[config.mk]
export PLATFORM = ihp-sg13g2
export DESIGN_NAME = deit_tile_scheduler
export DESIGN_NICKNAME = d
export VERILOG_FILES = /design/src/rtl/deit_tile_scheduler.sv
export SDC_FILE = /design/constraint.sdc
export NUM_CORES = 1
export LEC_CHECK = 0
export ABC_AREA = 1
export BUFFER_PORTS_ARGS = -buffer_cell sg13g2_buf_2
export CORE_MARGIN = 30
export CORE_UTILIZATION = 30
export CTS_CLUSTER_SIZE = 8
export DETAILED_ROUTE_END_ITERATION = 12
export PLACE_DENSITY = 0.55
export SLEW_MARGIN = 10
export SYNTH_ARGS = -nofsm -noshare
export SYNTH_HDL_FRONTEND = slang
export SYNTH_SLANG_ARGS = --single-unit
export TNS_END_PERCENT = 10
[constraint.sdc]
create_clock -name clk -period 1.8 [get_ports clk]
set_input_delay 0.18 -clock clk [delete_from_list [all_inputs] [get_ports clk]]
set_output_delay 0.18 -clock clk [all_outputs]
set_load 0.02 [all_outputs]
[src/rtl/deit_tile_scheduler.sv]
// Tile-loop scheduler for a DeiT matmul tile engine: walks K steps inside N passes,
// sequencing input load, core start, and output drain handshakes.
module deit_tile_scheduler #(
    parameter int IDX_W = 8
) (
    input  logic             clk,
    input  logic             rst,
    input  logic             i_start,
    input  logic             i_abort,
    input  logic [IDX_W-1:0] i_k_tiles,
    input  logic [IDX_W-1:0] i_n_tiles,
    output logic             o_in_req,
    input  logic             i_in_done,
    output logic             o_core_start,
    output logic             o_acc_mode,
    output logic             o_out_en,
    output logic [IDX_W-1:0] o_in_k_idx,
    output logic [IDX_W-1:0] o_wt_k_idx,
    output logic [IDX_W-1:0] o_wt_n_idx,
    input  logic             i_core_done,
    input  logic             i_out_done,
    output logic             o_busy,
    output logic             o_done,
    output logic [15:0]      o_step_cnt
);

    localparam logic [2:0] S_IDLE    = 3'd0;
    localparam logic [2:0] S_LOAD_IN = 3'd1;
    localparam logic [2:0] S_START   = 3'd2;
    localparam logic [2:0] S_COMPUTE = 3'd3;
    localparam logic [2:0] S_DRAIN   = 3'd4;
    localparam logic [2:0] S_NEXT    = 3'd5;
    localparam logic [2:0] S_DONE    = 3'd6;

    logic [2:0]       r_state;
    logic [IDX_W-1:0] r_k;
    logic [IDX_W-1:0] r_n;
    logic [IDX_W-1:0] r_kt;
    logic [IDX_W-1:0] r_nt;
    logic [15:0]      r_step_cnt;
    logic             r_out_flag;

    logic w_k_last;
    logic w_n_last;
    logic w_step_active;

    // Bounds are at least 1 whenever these are consulted, so the subtraction cannot wrap.
    assign w_k_last      = (r_k == r_kt - IDX_W'(1));
    assign w_n_last      = (r_n == r_nt - IDX_W'(1));
    assign w_step_active = (r_state == S_START) || (r_state == S_COMPUTE) || (r_state == S_DRAIN);

    always_ff @(posedge clk or posedge rst) begin
        if (rst) begin
            r_state    <= S_IDLE;
            r_k        <= '0;
            r_n        <= '0;
            r_kt       <= '0;
            r_nt       <= '0;
            r_step_cnt <= '0;
            r_out_flag <= 1'b0;
        end else if (i_abort && r_state != S_IDLE) begin
            r_state    <= S_IDLE;
            r_out_flag <= 1'b0;
        end else begin
            case (r_state)
                S_IDLE: begin
                    if (i_start && !i_abort) begin
                        r_kt       <= i_k_tiles;
                        r_nt       <= i_n_tiles;
                        r_k        <= '0;
                        r_n        <= '0;
                        r_step_cnt <= '0;
                        r_state    <= (i_k_tiles == '0 || i_n_tiles == '0) ? S_DONE : S_LOAD_IN;
                    end
                end
                S_LOAD_IN: begin
                    if (i_in_done) begin
                        r_state    <= S_START;
                        r_out_flag <= 1'b0;
                    end
                end
                S_START: begin
                    if (i_out_done) r_out_flag <= 1'b1;
                    r_state <= S_COMPUTE;
                end
                S_COMPUTE: begin
                    if (i_out_done) r_out_flag <= 1'b1;
                    if (i_core_done) begin
                        if (r_step_cnt != 16'hFFFF) r_step_cnt <= r_step_cnt + 16'd1;
                        r_state <= w_k_last ? S_DRAIN : S_NEXT;
                    end
                end
                S_DRAIN: begin
                    if (i_out_done) r_out_flag <= 1'b1;
                    if (r_out_flag || i_out_done) r_state <= S_NEXT;
                end
                S_NEXT: begin
                    if (!w_k_last) begin
                        r_k     <= r_k + IDX_W'(1);
                        r_state <= S_LOAD_IN;
                    end else if (w_n_last) begin
                        r_state <= S_DONE;
                    end else begin
                        r_k     <= '0;
                        r_n     <= r_n + IDX_W'(1);
                        r_state <= S_LOAD_IN;
                    end
                end
                S_DONE:  r_state <= S_IDLE;
                default: r_state <= S_IDLE;
            endcase
        end
    end

    assign o_in_req     = (r_state == S_LOAD_IN);
    assign o_core_start = (r_state == S_START);
    assign o_acc_mode   = w_step_active && (r_k != '0);
    assign o_out_en     = w_step_active && w_k_last;
    assign o_in_k_idx   = r_k;
    assign o_wt_k_idx   = r_k;
    assign o_wt_n_idx   = r_n;
    assign o_busy       = (r_state != S_IDLE);
    assign o_done       = (r_state == S_DONE);
    assign o_step_cnt   = r_step_cnt;

endmodule

# Word-level counts from Yosys, hierarchy flattened
# Cells that the tools add are included.
# totals
register_bits	52
in_bits	23
output_inout_bits	46
elab_cells	82
# op_classes
add_sub_neg	5
n_eq_ne	20
mux	25
bitwise	1
n_reduce_logical	24
# op_table
operator	n
$mux 16	3
$mux 8	5
$pmux 16 s2	1
$pmux 8 s2	2
$mux 3	8
$pmux 3 s6	1
$add 16x1->16 const B	1
$add 8x1->8 const B	2
$eq 8x8->1	2
$logic_not 8->1	2
$ne 16x16->1 const B	1
$sub 8x1->8 const B	2
$reduce_and 5->1	2
$eq 3x3->1 const B	3
$ne 3x1->1 const B	3
$ne 2x2->1 const B	4
$reduce_and 4->1	2
$reduce_bool 8->1	1
$eq 3x2->1 const B	2
$ne 3x3->1 const B	2
$reduce_and 3->1	2
$reduce_bool 3->1	2
$logic_and 1x1->1	4
$logic_or 1x1->1	4
10 further kinds	14

# Longest topological paths before layout
# Gate-level depths: netlist of run 1.
# logic_depth
word_depth	6
mapped_depth	15
ltp_nobuf	14

# Worst setup path after synthesis of run 1
# OpenSTA, ideal clock, no wires.
# synth_path
kind	register -> register
startpoint	register r_step_cnt[0] (netlist: o_step_cnt[0])
endpoint	register r_step_cnt[0] (netlist: o_step_cnt[0])
setup_ns	0.118
arrival_ns	1.439
required_ns	1.682
slack_ns	0.243
path_stages_with_launch	13
n_path_buf	2
period_less_slack_ns	1.557
path_cell_list	dfrbpq_1 nand2_2 nor3_2 nand4_1 nor3_2 nand4_1 nor3_2 nand3_1 buf_4 nand2_2 buf_16 nand2_2 nand2_2
# synth_between
elab_chain_cells	4
elab_cells_between_ends	7
classes_between	1 x add/sub; 2 x eq/ne; 3 x mux; 1 x reduce/logical
# synth_rtl
item	line	text
from (decl)	40	logic [15:0] r_step_cnt;
from (signal assigned)	89	if (r_step_cnt != 16'hFFFF) r_step_cnt <= r_step_cnt + 16'd1;
$add 16x1->16	89	
$mux 16	89	
$mux 16	88	if (i_core_done) begin
$pmux 16 s2	65	case (r_state)
# Several ways; a longest one is shown, not always the timed one. The select of a mux whose other input is x is not followed.
# A chain may end at the register's enable or synchronous reset.

# Final worst setup path of run 1
# layout_path
startpoint	register r_step_cnt[1] (netlist: o_step_cnt[1])
endpoint	register r_step_cnt[8] (netlist: o_step_cnt[8])
# Same word-level chain as after synthesis.

==> reports/metrics.sh, run 1 <==
STD_CELL_ROWS=37
TIMING.CRITICAL_PATH.SLOWEST_STAGE_CELL='dfrbpq_1'
STATIC_LEAK_nW=825
MULTI_INPUT_AREA_MM2=0.00320
DETAILROUTE.VIA_COUNT=3008
DRT_FIRST_ITER_VIOLATIONS=103
FLOORPLAN_DIE_HEIGHT_UM=204
DRCVIOLATIONCOUNT=0
MAXIMUM_NUMBER_OF_PINS_ON_ONE_NET_BEFORE_GLOBAL_ROUTE_REPAIR=9
WORSTSETUPENDPOINTTYPE='flip-flop'
REGISTER_AREA_MM2=0.00255
CLOCK_SINKS=52
POWER.IR.VDD_WORST_mV=9.90
TIMING.FINAL.MAX_SLEW_VIOLATIONS=0
DRT-PASS1-ITER-COUNT=4
CORE-AREA_MM2=0.0200
TIGHTESTPINTRANSITION_NS=0.274
HTREE_NUM_LEVELS=3
ROUTABILITYCONGESTION=0.529
CLK_TRANSITION_REPORTED_PATHS_NS=0.03
METAL4WIRELENGTH_UM=124
DP_HPWL_UM=10800
FINALWORSTPATHREQUIREDPERIOD_NS=1.68
HOLD_VIOLATIONS=0
SYNTH_AREA_MM2=0.00618
GLOBALROUTEOVERFLOWTOTAL=0
FINAL_AREA_MM2=0.00714
SWITCHING_SHARE_PCT=27.3
DESIGN.DIE.AREA_MM2=0.0414
SLEW-LIMIT-HEADROOM_PCT=89.1
INITIAL_CORE_UTIL_PCT=30.9
SYNTH-WARNING-COUNT=1
ANTENNA_CELLS=0
GRT_PASS1_VIAS=3154
SYNTH-SEQ-AREA-SHARE_PCT=41.2
CTS-BUFFERS-INSERTED=9
LAYOUT_COMMONEST_CELL='nand2_1'
CTS_MAX_PATH_BUFFERS=2
SYNTHTOLAYOUTAREAGROWTH_PCT=15.4
DRIVE_GT1_SHARE_PCT=23.2
POST_SYNTH_INST_COUNT=442
WORSTHOLDPATHTYPE='primary input to flip-flop'
PIN_COUNT=69
DRV_FANOUT=0
NETLIST_TOP_CELLS_AREA='dfrbpq_1 41%, nand2_1 10%, nor2_1 6.9%'
SETUP.WORST_PATH.CLASS='flip-flop to flip-flop'
DR_WL_METAL3_UM=6490
POSTLAYOUTCOREUTIL_PCT=35.7
CTS.ROOT.BUFFER_CELL='buf_8'
SWITCHINGPOWER_mW=1.04
COMB_POWER_SHARE_PCT=28.8
YOSYS_CELL_TYPES=32
YS_FF_LATCH=52
FIRST_PASS_GRT_WIRE_LENGTH_UM=20000
NWELLTAPS=0
POST_DRT_WL_PER_CELL_UM=24.3
CLOCK_TREE_FROM_TRITONCTS='built'
GR-USAGE-ALL-LAYERS_PCT=4.23
TOTAL_POWER_mW=3.81
ROUTEDLENGTHMETAL2_UM=6550
MAX_STAGE_DELAY_NS=0.22
FINALNETCOUNT=563
SYNTH_LARGEST_TYPE_AREA_FRACTION_PCT=41.2
VIAS_PER_CELL=5.55
FINALSETUPTNS_NS=0
SHARE_SEQ_OF_TOTAL_POWER_PCT=53.6
WORST_CLOCK_SKEW_NS=0.00222
CRITICAL_PATH_PEAK_FANOUT=8
MOSTFREQUENTLAYOUTCELLS='87 x nand2_1, 72 x buf_2, 57 x nor2_1'
PATH_CELLS='nand2_2 > nor3_2 > nand4_1 > nor3_2 > nand4_1 > nor3_2 > nand3_1 > buf_4 > nand2_2 > buf_4 > nand2_1 > nand2_1'
FINAL.PERIOD_UTILIZATION_PCT=93.3
INTERNAL_POWER_mW=2.77
HOLD_WS_NS=0.162
TIMING.FINAL.SETUP_VIOLATIONS=0
CRITICAL_PATH.MOST_COMMON_CELL='nor3_2'
CTSHOLDBUFFERS=0
FMAX_MHz=595
CRITICAL_PATH.STARTPOINT_TYPE='flip-flop'
CP_DATA_ARRIVAL_TIME_NS=1.74
CHIPWIDTH_UM=204
POWER.SHARE.CLOCK_PCT=17.6
STATUS='finished, final reports clean'
POSTSYNTHAREAPERCELL_UM2=14.0
GRT_ANTENNA_BEFORE_REPAIR=0
CELLPOWERDENSITY_mW_PER_MM2=534
CAP_VIOL_MAX_COUNT=0
SYNTHDOMINANTAREACELLTYPE='dfrbpq_1'
FINAL.FILL_COUNT=1353
CP_DATA_REQUIRED_TIME_NS=1.86
SYN-NUM-NETS=465
NUMPORTBUFFERS=68
FINALWIRELENGTH_UM=13200
INSERTION_DELAY_NS=0.18
PLACED_AREA_MM2=0.00678
FINAL_ANTENNA_NET_COUNT=0
## final timing paths
path / startpoint / to / slack [ns] / depth (start not counted)
min reg2reg: r_out_flag / r_out_flag / 0.31 / 2
min: i_in_done / r_out_flag / 0.16 / 2
max: o_step_cnt[1] / o_step_cnt[8] / 0.12 / 12
max in group asynchronous: rst / r_nt[3] / 0.99 / 5
max reg2reg: o_step_cnt[1] / o_step_cnt[8] / 0.12 / 12
min in group asynchronous: rst / r_kt[6] / 0.23 / 2
## worst max-delay path, delay by kind of cell (launching register included)
kind / cells / cell delay, ns
and+or+nand+nor: 10 / 1.12
DFF: 1 / 0.22
buffers and inverters: 2 / 0.24
## per-stage QoR
stage | cells | setup slack (ns)
2_1_floorplan | 442 | 0.243
3_3_place_gp | 519 | 0.0857
3_5_place_dp | 519 | 0.0529
4_1_cts | 532 | 0.0336
5_1_grt | 542 | -0.0545
6_report | 542 | 0.120
## cell usage after synthesis, drive strengths merged
library cell,count
nand2,113
xnor2,24
nor2b,4
a221oi,1
nand3b,3
inv,37
nand3,31
and2,1
mux2,15
buf,22
xor2,5
nor2,61
nand2b,10
dfrbpq,52
a22oi,2
nor3,33
or3,1
nand4,11
o21ai,5
a21oi,6
nor4,5
## power by group through the flow
stage	combinational, mW	clock, mW	sequential [mW]
floorplan	0.864	0	2.03
global placement	1.07	0	2.06
detailed placement	1.08	0	2.06
CTS	1.09	0.689	2.05
global route	1.22	0.730	2.07
finish	1.10	0.672	2.04
## registers in the layout, summed over array words and instances, names as in the netlist
register    flops
o_step_cnt     16
r_state         3
o_wt_n_idx      8
r_kt            8
o_in_k_idx      8
r_nt            8
r_out_flag      1
## cell families (layout without fill, tap and decap cells)
kind of cell,Yosys count,in the layout,share of synthesized area [%]
compound gates,14,14,2.29
xor+xnor,29,29,6.81
buf+inv,59,159,7.34
flops,52,52,41.2
mux,15,15,4.40
simple gates,273,273,38.0
## final cells by class
type / instances / share of cell area [%]
sequential: 52 / 35.7
clock buffer: 9 / 2.97
multi-input combinational: 331 / 44.8
timing repair buffer: 109 / 13.3
inverter: 37 / 2.85
clock inverter: 4 / 0.305
## per-layer routing
metal,part of all wire [%],GRT usage [%]
Metal5,0,0
Metal4,0.94,0
Metal3,49,7.70
Metal2,50,9.35
## what timing repair did
item / CTS / global route
hold endpoints to repair: 0 / 0
setup buffers: 0 / 10
resized for setup: 0 / 10
endpoints found under the setup margin: 0 / 33
Power figures use the tool's default switching activity.
==> run 2, diff against run 1 <==
==> constraint.sdc (replaced) <==
create_clock -name clk -period 2 [get_ports clk]
set_input_delay 0.2 -clock clk [delete_from_list [all_inputs] [get_ports clk]]
set_output_delay 0.2 -clock clk [all_outputs]
set_load 0.02 [all_outputs]
==> reports/metrics.sh, run 2 (synthesized netlist as in run 1, its figures left out) <==
INITIAL_CORE_UTIL_PCT=30.9
HTREE_NUM_LEVELS=3
KIND_OF_CELL_WITH_THE_HIGHEST_COMBINED_DELAY_ON_THE_CRITICAL_PATH='simple AND/OR/NAND/NOR gates'
CTSHOLDBUFFERS=0
BUFFERS_PLUS_INVERTERS_ON_THE_WORST_SETUP_PATH=2
CORE-AREA_MM2=0.0200
FLIP_FLOP_COUNT_OF_THE_LARGEST_REGISTER_ALL_COPIES_AND_WORDS_ADDED=16
GRT_ANTENNA_BEFORE_REPAIR=0
NUMPORTBUFFERS=68
CTS_MAX_PATH_BUFFERS=2
CHIPWIDTH_UM=204
FINAL_ANTENNA_NET_COUNT=0
CTSRESIZECOUNT=0
WORSTHOLDPATHTYPE='primary input to flip-flop'
CRITICAL_PATH_PEAK_FANOUT=8
GR-USAGE-ALL-LAYERS_PCT=4.22
CAP_VIOL_MAX_COUNT=0
LAYOUT_COMMONEST_CELL='nand2_1'
UNREPAIRED_SETUP_ENDPOINTS_AFTER_GLOBAL_ROUTING='no'
DETAILROUTE.VIA_COUNT=2937
CLOCK_TREE_FROM_TRITONCTS='built'
WORSTSETUPENDPOINTTYPE='flip-flop'
POST_LAYOUT_NONFILLER_INSTANCES=526
CLOCK_SINKS=52
ANTENNA_CELLS=0
DRIVE_GT1_SHARE_PCT=21.7
POSTLAYOUTCOREUTIL_PCT=34.9
TIMING.FINAL.SETUP_VIOLATIONS=0
PLACED_AREA_MM2=0.00675
CTS-BUFFERS-INSERTED=9
DP_WORST_SETUP_SLACK_NS=0.208
HOLD_END='r_out_flag'
DESIGN.DIE.AREA_MM2=0.0414
DRT-PASS1-ITER-COUNT=4
CRITICAL_PATH.MOST_COMMON_CELL='nor3_2'
CP_DATA_ARRIVAL_TIME_NS=1.87
TIMING.HOLD.WORST.START='i_in_done'
HOLD_VIOLATIONS=0
FIRST_PASS_GRT_WIRE_LENGTH_UM=19900
WORST-R2R-SETUP-SLACK_NS=0.20
PATH_CELLS='nand2_2 > nor3_2 > nand4_1 > nor3_2 > nand4_1 > nor3_2 > nand3_1 > buf_1 > buf_1 > nand3_1 > nand2_2'
FINALSETUPTNS_NS=0
MAXIMUM_NUMBER_OF_PINS_ON_ONE_NET_BEFORE_GLOBAL_ROUTE_REPAIR=9
FLOORPLAN_DIE_HEIGHT_UM=204
FINALWORSTPATHREQUIREDPERIOD_NS=1.80
FINALWIRELENGTH_UM=13100
HOLDPATHSTAGES=2
LEAST_SETUP_SLACK_ACROSS_ALL_PATHS_AFTER_LAYOUT_NS=0.196
REG2REGPATHDEPTH=11
CRITICAL_PATH.STARTPOINT_TYPE='flip-flop'
ROUTABILITYCONGESTION=0.526
TIMING.CRITICAL_PATH.FROM='o_step_cnt[0]'
MOSTFREQUENTLAYOUTCELLS='88 x nand2_1, 68 x buf_2, 59 x nor2_1'
DRT_FIRST_ITER_VIOLATIONS=87
TIMING.RR.START='o_step_cnt[0]'
FMAX_MHz=554
TIMING.CRITICAL_PATH.SLOWEST_STAGE_CELL='dfrbpq_1'
TIMING.FINAL.MAX_SLEW_VIOLATIONS=0
SETUP.WORST_PATH.CLASS='flip-flop to flip-flop'
GRT_PASS1_VIAS=3025
DRV_FANOUT=0
HOLD_WS_NS=0.188
CP_DATA_REQUIRED_TIME_NS=2.06
WORST_CLOCK_SKEW_NS=0.00264
SYNTHTOLAYOUTAREAGROWTH_PCT=12.9
STD_CELL_ROWS=37
POST-PLACE-CELLS=513
FINALNETCOUNT=547
FINAL_AREA_MM2=0.00698
MAX_STAGE_DELAY_NS=0.23
FINAL.PERIOD_UTILIZATION_PCT=90.2
TIGHTESTPINTRANSITION_NS=0.406
PIN_COUNT=69
DRCVIOLATIONCOUNT=0
INSERTION_DELAY_NS=0.18
POST_DRT_WL_PER_CELL_UM=24.8
VIAS_PER_CELL=5.58
CTS.ROOT.BUFFER_CELL='buf_8'
STATUS='finished, final reports clean'
CELLPOWERDENSITY_mW_PER_MM2=490
RR_ENDPOINT='o_step_cnt[0]'
DP_HPWL_UM=10800
NWELLTAPS=0
POWER.IR.VDD_WORST_mV=14.7
TOTAL_POWER_mW=3.42
STATIC_LEAK_nW=836
CLK_TRANSITION_REPORTED_PATHS_NS=0.03
SLEW-LIMIT-HEADROOM_PCT=83.8
GLOBALROUTEOVERFLOWTOTAL=0
CTS_SETUP_BUFFERS=0
run 2: final cells by class:
| class | count | area [um2] |
|---|---|---|
| Clock buffer | 9 | 212 |
| Clock inverter | 4 | 21.8 |
| Fill cell | 1346 | 13000 |
| Inverter | 37 | 203 |
| Multi-Input combinational cell | 331 | 3180 |
| Sequential cell | 52 | 2550 |
| Timing Repair Buffer | 93 | 815 |
run 2: worst max-delay path by stage:
| stage | cells after the start | endpoint |
|---|---|---|
| finish | 11 | o_step_cnt[0] |
| global route | 11 | o_step_cnt[0] |
| CTS | 11 | o_step_cnt[0] |
| detailed placement | 11 | o_step_cnt[0] |
| global placement | 11 | o_step_cnt[2] |
| floorplan | 12 | o_step_cnt[0] |
run 2: layer usage:
metal   vias to the layer above  routed length (um)  share of wire [%]  GRT usage [%]
Metal2                     1293                6720                 52           9.76
Metal5                        -                   0                  0              0
Metal4                        0                  67               0.51              0
Metal1                     1623                   -                  -              -
Metal3                       21                6260                 48           7.35
run 2: power by group:
part / switching (mW) / internal [mW]
Combinational: 0.537 / 0.443
Sequential: 0.132 / 1.70
Clock: 0.267 / 0.337
Total: 0.936 / 2.48
==> run 3, diff against run 2 <==
--- a/config.mk
+++ b/config.mk
@@ -5,13 +5,13 @@
 export SDC_FILE = /design/constraint.sdc
 export NUM_CORES = 1
 export LEC_CHECK = 0
-export ABC_AREA = 1
+export ABC_CLOCK_PERIOD_IN_PS = 2000
 export BUFFER_PORTS_ARGS = -buffer_cell sg13g2_buf_2
 export CORE_MARGIN = 30
-export CORE_UTILIZATION = 30
+export CORE_UTILIZATION = 60
 export CTS_CLUSTER_SIZE = 8
 export DETAILED_ROUTE_END_ITERATION = 12
-export PLACE_DENSITY = 0.55
+export PLACE_DENSITY = 0.93
 export SLEW_MARGIN = 10
 export SYNTH_ARGS = -nofsm -noshare
 export SYNTH_HDL_FRONTEND = slang
==> reports/metrics.sh, run 3 <==
GRT_PASS1_VIAS=3107
FINALWIRELENGTH_UM=12900
FIRST_PASS_GRT_WIRE_LENGTH_UM=20100
MOSTFREQUENTLAYOUTCELLS='69 x buf_2, 54 x o21ai_1, 52 x dfrbpq_1'
SLEW-LIMIT-HEADROOM_PCT=86.2
SYNTHTOLAYOUTAREAGROWTH_PCT=11.9
FINAL_ANTENNA_NET_COUNT=0
NETLIST_TOP_CELLS_COUNT='54 x o21ai_1, 52 x dfrbpq_1, 34 x a21oi_1'
DRCVIOLATIONCOUNT=0
PLACED_AREA_MM2=0.00653
INSERTION_DELAY_NS=0.23
WORST_CLOCK_SKEW_NS=0.00769
INITIAL_CORE_UTIL_PCT=61.4
DRT_FIRST_ITER_VIOLATIONS=230
UNREPAIRED_SETUP_ENDPOINTS_AFTER_GLOBAL_ROUTING='no'
METAL4WIRELENGTH_UM=637
ANTENNA_CELLS=0
SYNTH-WARNING-COUNT=1
WORSTHOLDPATHTYPE='primary input to flip-flop'
CTS_MAX_PATH_BUFFERS=2
NUMPORTBUFFERS=68
DESIGN.DIE.AREA_MM2=0.0256
POSTSYNTHAREAPERCELL_UM2=15.0
POST_DRT_WL_PER_CELL_UM=26.6
DRT-PASS1-ITER-COUNT=4
ROUTABILITYCONGESTION=0.539
ROUTEDLENGTHMETAL2_UM=6720
SYNTH_MOST_COMMON_CELL='o21ai_1'
HTREE_NUM_LEVELS=3
POST_SYNTH_INST_COUNT=399
YOSYS_CELL_TYPES=32
HOLD_VIOLATIONS=0
SYNTH_LARGEST_TYPE_AREA_FRACTION_PCT=42.5
CTS_SETUP_BUFFERS=0
TIMING.CRITICAL_PATH.DEPTH=10
FINAL_AREA_MM2=0.00671
FINALNETCOUNT=506
STATUS='finished, final reports clean'
TIMING.CRITICAL_PATH.SLOWEST_STAGE_CELL='dfrbpq_1'
FINALWORSTPATHREQUIREDPERIOD_NS=1.86
SYNTHDOMINANTAREACELLTYPE='dfrbpq_1'
GR-USAGE-ALL-LAYERS_PCT=6.68
CTSHOLDBUFFERS=0
CHIPWIDTH_UM=160
CLOCK_SINKS=52
DP_HPWL_UM=10500
SYN-NUM-NETS=422
SYNTH_FF_TYPE='dfrbpq_1'
HOLDPATHSTAGES=3
FINAL.FILL_COUNT=478
STD_CELL_ROWS=26
CTS.ROOT.BUFFER_CELL='buf_4'
GLOBALROUTEOVERFLOWTOTAL=0
FMAX_MHz=538
WORSTSETUPENDPOINTTYPE='flip-flop'
CRITICAL_PATH_PEAK_FANOUT=7
CORE-AREA_MM2=0.00977
POWER.IR.VDD_WORST_mV=6.10
CP_DATA_REQUIRED_TIME_NS=2.11
TOTAL_POWER_mW=3.06
CTSRESIZECOUNT=0
CAP_VIOL_MAX_COUNT=0
LAYOUT_COMMONEST_CELL='buf_2'
MAX_STAGE_DELAY_NS=0.27
DETAILROUTE.VIA_COUNT=3152
KIND_OF_CELL_WITH_THE_HIGHEST_COMBINED_DELAY_ON_THE_CRITICAL_PATH='simple AND/OR/NAND/NOR gates'
CRITICAL_PATH.STARTPOINT_TYPE='flip-flop'
MAXIMUM_NUMBER_OF_PINS_ON_ONE_NET_BEFORE_GLOBAL_ROUTE_REPAIR=9
TIMING.FINAL.MAX_SLEW_VIOLATIONS=0
VIAS_PER_CELL=6.50
FINALSETUPTNS_NS=0
BUFFERS_PLUS_INVERTERS_ON_THE_WORST_SETUP_PATH=2
SYNTH-SEQ-AREA-SHARE_PCT=42.5
PATH_CELLS='xor2_1 > nor4_1 > o21ai_1 > and2_1 > a21o_1 > a221oi_1 > buf_2 > buf_1 > nand4_1 > nand2b_1'
GRT_ANTENNA_BEFORE_REPAIR=0
FLOORPLAN_DIE_HEIGHT_UM=160
TIGHTESTPINTRANSITION_NS=0.346
REG2REGPATHDEPTH=10
NETLIST_TOP_CELLS_AREA='dfrbpq_1 42%, o21ai_1 8.2%, a21oi_1 5.1%'
DRIVE_GT1_SHARE_PCT=17.9
YS_FF_LATCH=52
CP_DATA_ARRIVAL_TIME_NS=1.96
PIN_COUNT=69
STATIC_LEAK_nW=227
SYNTH_AREA_MM2=0.00600
TIMING.FINAL.SETUP_VIOLATIONS=0
FLIP_FLOP_COUNT_OF_THE_LARGEST_REGISTER_ALL_COPIES_AND_WORDS_ADDED=16
SETUP.WORST_PATH.CLASS='flip-flop to flip-flop'
DR_WL_METAL3_UM=5550
CLOCK_TREE_FROM_TRITONCTS='built'
CLK_TRANSITION_REPORTED_PATHS_NS=0.05
CTS-BUFFERS-INSERTED=9
CELLPOWERDENSITY_mW_PER_MM2=457
FINAL.PERIOD_UTILIZATION_PCT=92.9
NWELLTAPS=0
DRV_FANOUT=0
## run 3: cell count changes in the layout (fill, tap and decap cells not counted), moves of 11 or more
cell / before / now
nand3_1: 31 / 16
o21ai_1: 5 / 54
nor2_1: 59 / 27
and2_1: 1 / 12
nand2_2: 25 / 0
nor3_1: 28 / 8
nand2_1: 88 / 30
inv_1: 40 / 28
xnor2_1: 24 / 9
a21oi_1: 5 / 34
## run 3: worst paths after layout
| check | to | slack (ns) | from |
|---|---|---|---|
| setup reg to reg | o_wt_n_idx[2] | 0.14 | o_in_k_idx[7] |
| hold / removal | r_kt[3] | 0.14 | i_k_tiles[3] |
| setup / recovery | o_wt_n_idx[2] | 0.14 | o_in_k_idx[7] |
| max in group asynchronous | o_in_k_idx[3] | 1.22 | rst |
| min in group asynchronous | o_step_cnt[15] | 0.28 | rst |
| hold reg to reg | r_out_flag | 0.31 | r_out_flag |
## run 3: through the flow
stage	std cells	util, %	setup WS [ns]	hold slack (ns)
4_1_cts	482	68.5	0.120	0.126
3_5_place_dp	469	66.9	0.149	0.286
2_1_floorplan	399	-	0.432	0.262
3_3_place_gp	469	66.9	0.316	0.272
5_1_grt	485	68.7	0.0221	0.125
6_report	485	68.7	0.142	0.141
## run 3: worst reg2reg max path, stage delays in order, from the launching register on
cell,delay (ns)
dfrbpq_1,0.27
xor2_1,0.17
nor4_1,0.18
o21ai_1,0.11
and2_1,0.09
a21o_1,0.19
a221oi_1,0.18
buf_2,0.13
buf_1,0.17
nand4_1,0.18
nand2b_1,0.07
## run 3: final cells by class
type                       instances  area [um2]  share of cell area [%]
clock inverter                     4        21.8                   0.324
sequential                        52        2550                    38.0
timing repair buffer             100         851                    12.7
multi-input combinational        296        3030                    45.1
clock buffer                       9         131                    1.95
inverter                          24         131                    1.95
## run 3: routing by layer
metal | share of wire, % | track usage [%] | vias up
Metal2 | 52 | 17.4 | 1439
Metal4 | 4.9 | 0.0695 | 0
Metal3 | 43 | 10.1 | 109
Metal1 | - | - | 1604
Metal5 | 0 | 0 | -
## run 3: logic make-up (layout without fill, tap and decap cells)
| logic type | count (synthesis) | count (layout) | synth area share [%] |
|---|---|---|---|
| XOR/XNOR | 14 | 14 | 3.39 |
| AO/OA/AOI/OAI | 100 | 100 | 15.9 |
| multiplexers | 17 | 17 | 5.14 |
| AND/OR/NAND/NOR | 165 | 165 | 26.1 |
| buffers and inverters | 51 | 137 | 7.02 |
| flip-flops | 52 | 52 | 42.5 |
## run 3: where the power goes
group	switching, mW	total, mW	internal [mW]
registers	0.171	1.86	1.69
clock network	0.229	0.401	0.172
logic	0.441	0.806	0.365
total	0.840	3.06	2.22
